## config.mk

```make
export PLATFORM = asap7
export DESIGN_NAME = fetch_next_pc
export DESIGN_NICKNAME = d
export VERILOG_FILES = /design/src/rtl/fetch_next_pc.sv
export SDC_FILE = /design/constraint.sdc
export NUM_CORES = 1
export LEC_CHECK = 0
export CAP_MARGIN = 20
export CORE_MARGIN = 0.5
export CORE_UTILIZATION = 60
export CORNER = TC
export DETAILED_ROUTE_END_ITERATION = 6
export DONT_BUFFER_PORTS = 1
export PLACE_DENSITY = 0.77
export SKIP_CTS_REPAIR_TIMING = 1
export SLEW_MARGIN = 20
export SYNTH_ARGS = -nofsm -noshare
export SYNTH_HDL_FRONTEND = slang
export SYNTH_SLANG_ARGS = --single-unit
```

## constraint.sdc

```tcl
# times in ps, capacitances in fF
create_clock -name CLK -period 410 [get_ports CLK]
set_input_delay 82 -clock CLK [delete_from_list [all_inputs] [get_ports CLK]]
set_output_delay 82 -clock CLK [all_outputs]
set_load 2 [all_outputs]
```

## src/rtl/fetch_next_pc.sv

```systemverilog
// Fetch controller driving the PC register input: boot vector, sequential step,
// redirect, and a single-entry registered instruction slot toward decode.
module fetch_next_pc #(
    parameter logic [31:0] RESET_VECTOR = 32'h0000_0000,
    parameter logic [31:0] INST_STEP    = 32'd4
) (
    input  logic        CLK,
    input  logic        reset,
    input  logic [31:0] pc_current,
    output logic [31:0] pc_next,
    output logic        imem_req_valid,
    output logic [31:0] imem_req_addr,
    input  logic        imem_req_ready,
    input  logic        imem_resp_valid,
    input  logic [31:0] imem_resp_data,
    input  logic        redirect_valid,
    input  logic [31:0] redirect_pc,
    output logic        inst_valid,
    output logic [31:0] inst_data,
    output logic [31:0] inst_pc,
    input  logic        inst_ready
);

    typedef enum logic [1:0] {
        S_BOOT    = 2'd0,
        S_REQ     = 2'd1,
        S_WAIT    = 2'd2,
        S_DISCARD = 2'd3
    } state_t;

    state_t      r_state;
    logic        r_inst_valid;
    logic [31:0] r_inst_data;
    logic [31:0] r_inst_pc;

    logic        w_slot_free;
    logic        w_redirect;
    logic        w_req_fire;
    logic        w_fill;
    logic [31:0] w_redirect_target;
    logic        w_unused_low_bits;

    assign w_slot_free       = !r_inst_valid || inst_ready;
    assign w_redirect        = redirect_valid && (r_state != S_BOOT);
    assign w_redirect_target = {redirect_pc[31:2], 2'b00};
    assign w_unused_low_bits = ^redirect_pc[1:0];

    // Only REQ may present a request, and only when the slot can take its result.
    assign imem_req_valid = (r_state == S_REQ) && w_slot_free;
    assign imem_req_addr  = (r_state == S_REQ) ? pc_current : 32'h0000_0000;
    assign w_req_fire     = imem_req_valid && imem_req_ready;
    assign w_fill         = (r_state == S_WAIT) && imem_resp_valid && !w_redirect;

    assign inst_valid = r_inst_valid;
    assign inst_data  = r_inst_data;
    assign inst_pc    = r_inst_pc;

    always_comb begin
        pc_next = pc_current;
        if (r_state == S_BOOT) begin
            pc_next = RESET_VECTOR;
        end else if (w_redirect) begin
            pc_next = w_redirect_target;
        end else if (w_fill) begin
            pc_next = pc_current + INST_STEP;
        end
    end

    always_ff @(posedge CLK or negedge reset) begin
        if (!reset) begin
            r_state      <= S_BOOT;
            r_inst_valid <= 1'b0;
            r_inst_data  <= 32'h0000_0000;
            r_inst_pc    <= 32'h0000_0000;
        end else begin
            if (w_redirect) begin
                r_inst_valid <= 1'b0;
            end else if (w_fill) begin
                r_inst_valid <= 1'b1;
                r_inst_data  <= imem_resp_data;
                r_inst_pc    <= pc_current;
            end else if (r_inst_valid && inst_ready) begin
                r_inst_valid <= 1'b0;
            end

            case (r_state)
                S_BOOT: r_state <= S_REQ;
                S_REQ: begin
                    // An accepted request always yields a response; a redirect must discard it.
                    if (w_req_fire) begin
                        r_state <= w_redirect ? S_DISCARD : S_WAIT;
                    end
                end
                S_WAIT: begin
                    if (imem_resp_valid) begin
                        r_state <= S_REQ;
                    end else if (w_redirect) begin
                        r_state <= S_DISCARD;
                    end
                end
                S_DISCARD: begin
                    if (imem_resp_valid) begin
                        r_state <= S_REQ;
                    end
                end
                default: r_state <= S_BOOT;
            endcase
        end
    end

endmodule

```

; ---- After elaboration in Yosys (flattened, before gate mapping)
; Index checks and enable logic that the tools add are counted.
[word_totals]
output_inout_bits = 130
reg_bits = 67
inputBits = 102
[op_classes]
muxes = 13
n_reduce_logical = 14
bitwise = 1
n_eq_ne = 6
n_addsub = 1
[op_table]
columns = op, n
row1 = 32-bit two-way mux, 4
row2 = 32-bit by 3-bit adder with 32-bit output (second input constant), 1
row3 = 2-bit two-way mux, 4
row4 = 2-bit case mux with 4 select lines, 1
row5 = 1-bit logical AND, 6
row6 = 2-bit == test (second input constant), 2
row7 = 1-bit two-way mux, 4
row8 = 2-bit != test (second input constant), 2
row9 = 3-bit != test (second input constant), 1
row10 = 3-bit AND reduction, 1
row11 = 3-bit nonzero test, 1
row12 = 2-bit by 1-bit == test with 1-bit output (second input constant), 1
row13 = 1-bit logical NOT, 2
row14 = 2-bit logical NOT, 1
row15 = 2-bit AND reduction, 1
row16 = 2-bit nonzero test, 1
row17 = 1-bit logical OR, 1
row18 = 1-bit inverter, 1

; ---- Logic depth before layout (Yosys ltp)
; Gate-level depths: netlist of run 1.
[logic_depth]
word_depth = 7
ltp_mapped = 7
mapped_depth_nobuf = 5

; ---- Least setup slack after synthesis of run 1
; Ideal clock, no wire load.
[synth_timing]
kind = input -> output
start = input port pc_current[20]
end = output port pc_next[27]
setup_slack_ps = 57.5
t_arrival_ps = 270.5
n_path_buf = 1
stages = 6
cell_sequence = BUFx3 > AND4x1 > AND5x1 > AND5x1 > XOR2x1 > OA21x2
[synth_between]
elab_chain_cells = 4
[synth_rtl]
columns = item, line_no
row1 = start: declaration, 9  ; input logic [31:0] pc_current,
row2 = 32-bit by 3-bit adder with 32-bit output, 65  ; pc_next = pc_current + INST_STEP;
row3 = 32-bit two-way mux, 64  ; end else if (w_fill) begin
row4 = 32-bit two-way mux, 62  ; end else if (w_redirect) begin
row5 = 32-bit two-way mux, 60  ; if (r_state == S_BOOT) begin
row6 = end: declaration, 10  ; output logic [31:0] pc_next,
; No other way between the ends.

; ---- Final worst setup path of run 1
[layout_timing]
start = register r_state[1]
end = output port pc_next[28]
[layout_between]
elab_chain_cells = 7
word_cells_on_any_way = 10
cone_classes = eq/ne: 1 / mux: 3 / reduce/logical: 6
[layout_rtl]
columns = item, line_no
row1 = start: declaration, 31  ; state_t r_state;
row2 = start signal: assignment, 91  ; r_state <= w_redirect ? S_DISCARD : S_WAIT;
row3 = 2-bit nonzero test, 44  ; assign w_redirect = redirect_valid && (r_state != S_BOOT);
row4 = 1-bit logical AND, 44
row5 = 1-bit logical NOT, 52  ; assign w_fill = (r_state == S_WAIT) && imem_resp_valid && !w_redirect;
row6 = 1-bit logical AND, 52
row7 = 32-bit two-way mux, 64
row8 = 32-bit two-way mux, 62
row9 = 32-bit two-way mux *, 60
; Every way passes the cells marked *; elsewhere a longest branch is shown, timed or not.

==> results of run 1 <==
per-stage QoR:
step / area [um^2] / hold slack, ps
3_5_place_dp: 67.07 / 57.43
2_1_floorplan: 66.85 / 55.03
3_3_place_gp: 67.07 / 57.05
6_report: 69.31 / 19.07
5_1_grt: 69.31 / 13.17
4_1_cts: 68.50 / -14.16
critical path: cells and delay by family (launching register included):
| kind | cells | cell delay, ps |
|---|---|---|
| flip-flops | 1 | 70 |
| AND/OR/NAND/NOR | 3 | 111 |
| AO/OA/AOI/OAI | 1 | 32 |
| buffers and inverters | 2 | 38 |
per-layer routing:
metal / vias to the layer above / routed length, um / track usage
M7: - / 0 / 0
M6: 0 / 0 / 0
M5: 2 / 105 / 0.05749
M4: 135 / 240 / 0.05179
M3: 498 / 639 / 0.2493
M2: 2505 / 473 / 0.3156
M1: 1655 / - / -
kinds of logic after synthesis:
kind of cell	Yosys count	share of synthesized area
compound gates	119	0.1817
xor+xnor	27	0.07249
buf+inv	107	0.09551
flops	67	0.3971
other cells	1	0.0006838
simple gates	173	0.2526
worst min path at each step:
stage                           from          end  slack [ps]  cells after the start
after CTS                      reset  inst_pc[28]         -14                      0
after detailed placement  inst_pc[2]   inst_pc[2]          57                      1
final                     inst_ready   inst_valid          19                      2
after global routing      inst_ready   inst_valid          13                      2
after floorplan           inst_pc[2]   inst_pc[2]          55                      1
after global placement    inst_pc[2]   inst_pc[2]          57                      1
cell type report:
| type | instances | area [um^2] |
|---|---|---|
| clock buffer | 13 | 1.181 |
| clock inverter | 3 | 0.2479 |
| fill | 577 | 35.95 |
| inverter | 70 | 3.120 |
| multi-input combinational | 319 | 32.48 |
| sequential | 67 | 25.40 |
| tap | 76 | 2.216 |
| tie | 67 | 2.931 |
| timing repair buffer | 17 | 1.735 |
cells in the mapped netlist (all sizes together) (2+ instances only):
master and instances:
AO22 3, DFFASRHQN 67, OA211 9, AND2 74
OR2 6, NAND2 9, XOR2 22, AO21 66
OA21 36, AND4 20, INV 70, XNOR2 5
AND3 49, AOI21 2, AND5 12, BUF 37
state kept, by name, summed over array words and instances (netlist names):
name and flops:
inst_data 32, inst_pc 32, inst_valid 1, r_state 2
power by group through the flow:
stage	registers (mW)	clock network (mW)	logic, mW
2_1_floorplan	0.340	0	0.286
3_3_place_gp	0.342	0	0.306
3_5_place_dp	0.344	0	0.308
4_1_cts	0.337	0.120	0.311
5_1_grt	0.340	0.126	0.331
6_report	0.336	0.119	0.317
layout by cell type (no fill, tap or decap), types with 3 or more instances in the layout:
| cell type | synthesis | routed |
|---|---|---|
| BUFx6f | 3 | 3 |
| AND2x2 | 74 | 74 |
| TIEHIx1 | 1 | 67 |
| OA21x2 | 36 | 36 |
| BUFx2 | 31 | 12 |
| NAND2x1 | 9 | 8 |
| XNOR2x2 | 5 | 5 |
| INVx1 | 68 | 68 |
| XOR2x1 | 21 | 21 |
| AND5x1 | 10 | 10 |
| AO21x1 | 66 | 66 |
| BUFx3 | 2 | 12 |
| AO22x2 | 3 | 3 |
| OR2x2 | 6 | 6 |
| DFFASRHQNx1 | 67 | 67 |
| AND4x1 | 19 | 18 |
| AND3x1 | 49 | 49 |
| OA211x2 | 9 | 9 |
==> impl_metrics.csv, run 1 <==
group,metric,value,unit
status,outcome,"finished, final reports clean",
clocking,cts_tree,"built",
clocking,numClockSinks,67,
sta,grt_setup_unrepaired,"no",
sta,maxSlewViolCount,0,
floorplan,die_area,128.2,um^2
layout,diodes,0,
critical_path,worst_setup_path_start_kind,"register",
route,firstDrtPassIters,4,
pwr,power.leakage,49.71,nW
placement,hpwl,1049,um
clocking,clkLatencyLatePin,63,ps
yosys,synth_ff_type,"DFFASRHQNx1",
floorplan,chipWidth,11.32,um
critical_path,r2r-start,"r_state[0]",
pwr,p_int,474.2,uW
sta,clock_skew,5.635,ps
global_route,grt_overflow,0,
layout,syn_to_final_growth,8.366,%
route,routed_via_density,7.587,
floorplan,core,105.3,um^2
layout,final_cells,632,
floorplan,rows,38,
layout,utilization,0.6584,
pwr,switching_share,0.3851,
yosys,yosysSeqAreaShare,0.3971,
placement,dp_slack,35.70,ps
route,antenna_left,0,
pwr,power_frac_seq,0.436,
min_path,min_path_type,"input port to register",
pwr,p_comb_frac,0.410,
clocking,numCtsBuffers,9,
sta,period_minus_slack,395.9,ps
yosys,synthArstFlopShare,1.000,
pwr,p_per_area,11130,mW/mm^2
yosys,synthDistinctLibCells,31,
sta,tightest_slew,162.3,ps
layout,drive_above_1_share,0.3147,
pwr,pwr-share-clk,0.154,
sta,fin_tns_setup,0,ps
critical_path,crit_arrival,314,ps
critical_path,r2r_end,"inst_data[8]",
global_route,grt_max_degree,68,
clocking,clkSlewWorstSetupHoldPaths,33,ps
sta,fin_crit_sh,0.9655,
global_route,grt_usage,0.1353,
critical_path,cp.required,328,ps
yosys,yosys.area.top_type,"DFFASRHQNx1",
sta,setup_viol,0,
yosys,synth_area,63.96,um^2
yosys,yosysWarnings,1,
yosys,synth_top_area_frac,0.3971,
placement,portBuffers,0,
sta,hold_viol,0,
yosys,syn_area_per_cell,0.1295,um^2
clocking,cts_buffer_depth,2,
critical_path,ff2ff_path_depth,5,
placement,place_inst,609,
floorplan,start_util,0.6076,
floorplan,die-height,11.32,um
critical_path,crit_path_cell_trace,"INVx2 > AND5x2 > BUFx6f > AND4x2 > AND3x1 > OA31x2",
critical_path,worst_path_max_delay_cell,"DFFASRHQNx1",
sta,slew_headroom,0.4927,
clocking,cts.htree.levels,3,
run,maxCapViolations,0,
global_route,grt_pass1_wl,2147,um
critical_path,startpoint,"r_state[1]",
critical_path,crit_fanout,9,
route,drtIter0Drc,91,
pwr,p_switching,297.0,uW
yosys,synth_seq_cells,67,
route,wl_per_cell,2.307,um
global_route,grt_pass1_vias,4389,
pwr,ir_worst_vdd,5.505,mV
floorplan,io_pins,232,
placement,gp_congestion,0.6103,
critical_path,r2r_slack,99,ps
route,drt-total-wl,1458,um
sta,setup_slack,14.14,ps
critical_path,endpoint_kind,"primary output",
route,drc,0,
layout,fin_nets,653,
route,num_vias,4795,
pwr,total_power,771.2,uW
critical_path,crit_path_end,"pc_next[28]",
critical_path,critical_path_class,"register to primary output",
clocking,cts_root_buf,"BUFx2",
yosys,syn_inst,494,
sta,max_freq,2.526,GHz
critical_path,max_stage_delay,70,ps
yosys,netlist_top_cells_area,"DFFASRHQNx1 40%, AND2x2 10%, AO21x1 9.0%",
(Power assumes the default switching activity.)
==> inputs of run 2 (changes only) <==
==> constraint.sdc (replaced) <==
# times in ps, capacitances in fF
create_clock -name CLK -period 410 [get_ports CLK]
set_input_delay 20.5 -clock CLK [delete_from_list [all_inputs] [get_ports CLK]]
set_output_delay 20.5 -clock CLK [all_outputs]
set_load 2 [all_outputs]
==> run 2 against run 1 <==
Effect of this change: the run now ends with negative hold slack unresolved; final cell count rose by 19%; first-iteration DRC count rose by 60%; clock skew fell by 0.64 ps; via count rose by 11%; clock power fell by 4%; design area rose by 12%; critical path depth fell by 1; register-to-register slack got worse by 3 ps; worst setup slack improved by 11 ps; global-route usage fell by 0.42 points; wire length rose by 9.3%; largest cell class unchanged.
==> impl_metrics.csv, run 2 (synthesized netlist as in run 1, its figures left out) <==
group,metric,value,unit
sta,period_minus_slack,385.1,ps
critical_path,r2r_slack,96,ps
clocking,cts_tree,"built",
layout,utilization,0.7384,
floorplan,die_area,128.2,um^2
critical_path,critical_path_class,"register to primary output",
route,drtIter0Drc,146,
clocking,cts_buffer_depth,2,
critical_path,cp.required,390,ps
floorplan,core,105.3,um^2
floorplan,start_util,0.6076,
layout,final_area,77.73,um^2
critical_path,crit_path_end,"pc_next[28]",
pwr,ir_worst_vdd,6.764,mV
placement,gp_congestion,0.6080,
pwr,power_frac_seq,0.404,
sta,fin_crit_sh,0.9392,
global_route,grt_overflow,0,
pwr,p_per_area,10790,mW/mm^2
sta,hold_viol,28,
run,maxCapViolations,0,
global_route,grt_pass1_wl,2086,um
layout,final_cells,749,
global_route,grt_pass1_vias,4260,
pwr,p_switching,322.9,uW
sta,slew_headroom,0.5774,
clocking,numClockSinks,67,
critical_path,crit_arrival,365,ps
placement,hpwl,1039,um
sta,setup_slack,24.91,ps
sta,holdWs,-29.87,ps
layout,drive_above_1_share,0.4309,
status,outcome,"complete, but fails checks",
sta,grt_setup_unrepaired,"no",
floorplan,chipWidth,11.32,um
layout,final_common_cell,"BUFx2",
layout,syn_to_final_growth,21.52,%
critical_path,r2r_end,"inst_valid",
clocking,clkSlewWorstSetupHoldPaths,34,ps
pwr,switching_share,0.3852,
pwr,total_power,838.4,uW
status,violations,"negative hold slack",
critical_path,crit_fanout,28,
layout,fillCellCount,522,
sta,clock_skew,4.993,ps
critical_path,r2r-start,"r_state[1]",
placement,place_inst,607,
route,firstDrtPassIters,4,
layout,fin_nets,770,
route,routed_via_density,7.104,
clocking,clkLatencyLatePin,63,ps
route,antenna_left,0,
pwr,p_comb_frac,0.460,
min_path,min_path_type,"input port to register",
global_route,grt_usage,0.1310,
floorplan,rows,38,
pwr,pwr-share-clk,0.136,
clocking,cts_root_buf,"BUFx2",
route,num_vias,5321,
route,drt-total-wl,1594,um
floorplan,io_pins,232,
sta,setup_viol,0,
global_route,grt_max_degree,68,
sta,max_freq,2.597,GHz
critical_path,ff2ff_path_depth,7,
critical_path,startpoint,"r_state[1]",
pwr,p_int,515.4,uW
floorplan,die-height,11.32,um
route,wl_per_cell,2.128,um
sta,tightest_slew,135.2,ps
placement,portBuffers,0,
pwr,power.leakage,59.47,nW
placement,dp_slack,104.4,ps
route,drc,0,
critical_path,endpoint_kind,"primary output",
clocking,numCtsBuffers,9,
placement,place_area,66.78,um^2
layout,diodes,0,
clocking,cts.htree.levels,3,
sta,maxSlewViolCount,0,
critical_path,worst_setup_path_start_kind,"register",
sta,fin_tns_setup,0,ps
layout,final_cell_mix,"134 x BUFx2, 74 x AND2x2, 68 x INVx1",
run 2: routing by layer:
metal  up-vias  wire length, um  global-route usage  share of wire
M1        1887                -                   -              -
M3         573              722              0.2284           0.45
M2        2713              476              0.3059           0.30
M4         148              281             0.06497           0.18
M6           0                0                   0              0
M5           0              113             0.05849          0.071
M7           -                0                   0              0
run 2: layout make-up:
type | instances | area, um^2 | share of cell area
Clock buffer | 11 | 0.9331 | 0.01201
Clock inverter | 5 | 0.6269 | 0.008066
Inverter | 70 | 3.120 | 0.04014
Multi-Input combinational cell | 319 | 32.41 | 0.4170
Sequential cell | 67 | 25.40 | 0.3268
Tap cell | 76 | 2.216 | 0.02851
Tie cell | 67 | 2.931 | 0.03770
Timing Repair Buffer | 134 | 10.09 | 0.1298
run 2: how the worst min path moves through the flow:
stage               depth (start not counted)             to      startpoint
global route                                2    inst_pc[11]  pc_current[11]
floorplan                                   0   inst_data[0]           reset
finish                                      2    inst_pc[23]  pc_current[23]
detailed placement                          0  inst_data[24]           reset
CTS                                         0     inst_pc[7]           reset
global placement                            0  inst_data[26]           reset
run 2: critical path: stages, from the launching register on:
cell,delay [ps]
DFFASRHQNx1,75
INVx2,15
AND5x2,76
AND4x1,61
AND3x1,32
OA31x2,31
run 2: power by group through the flow:
stage               sequential (mW)  combinational, mW  clock [mW]
global route                  0.343              0.402       0.121
CTS                           0.337              0.310       0.114
detailed placement            0.343              0.308           0
floorplan                     0.340              0.286           0
global placement              0.342              0.306           0
finish                        0.338              0.386       0.114
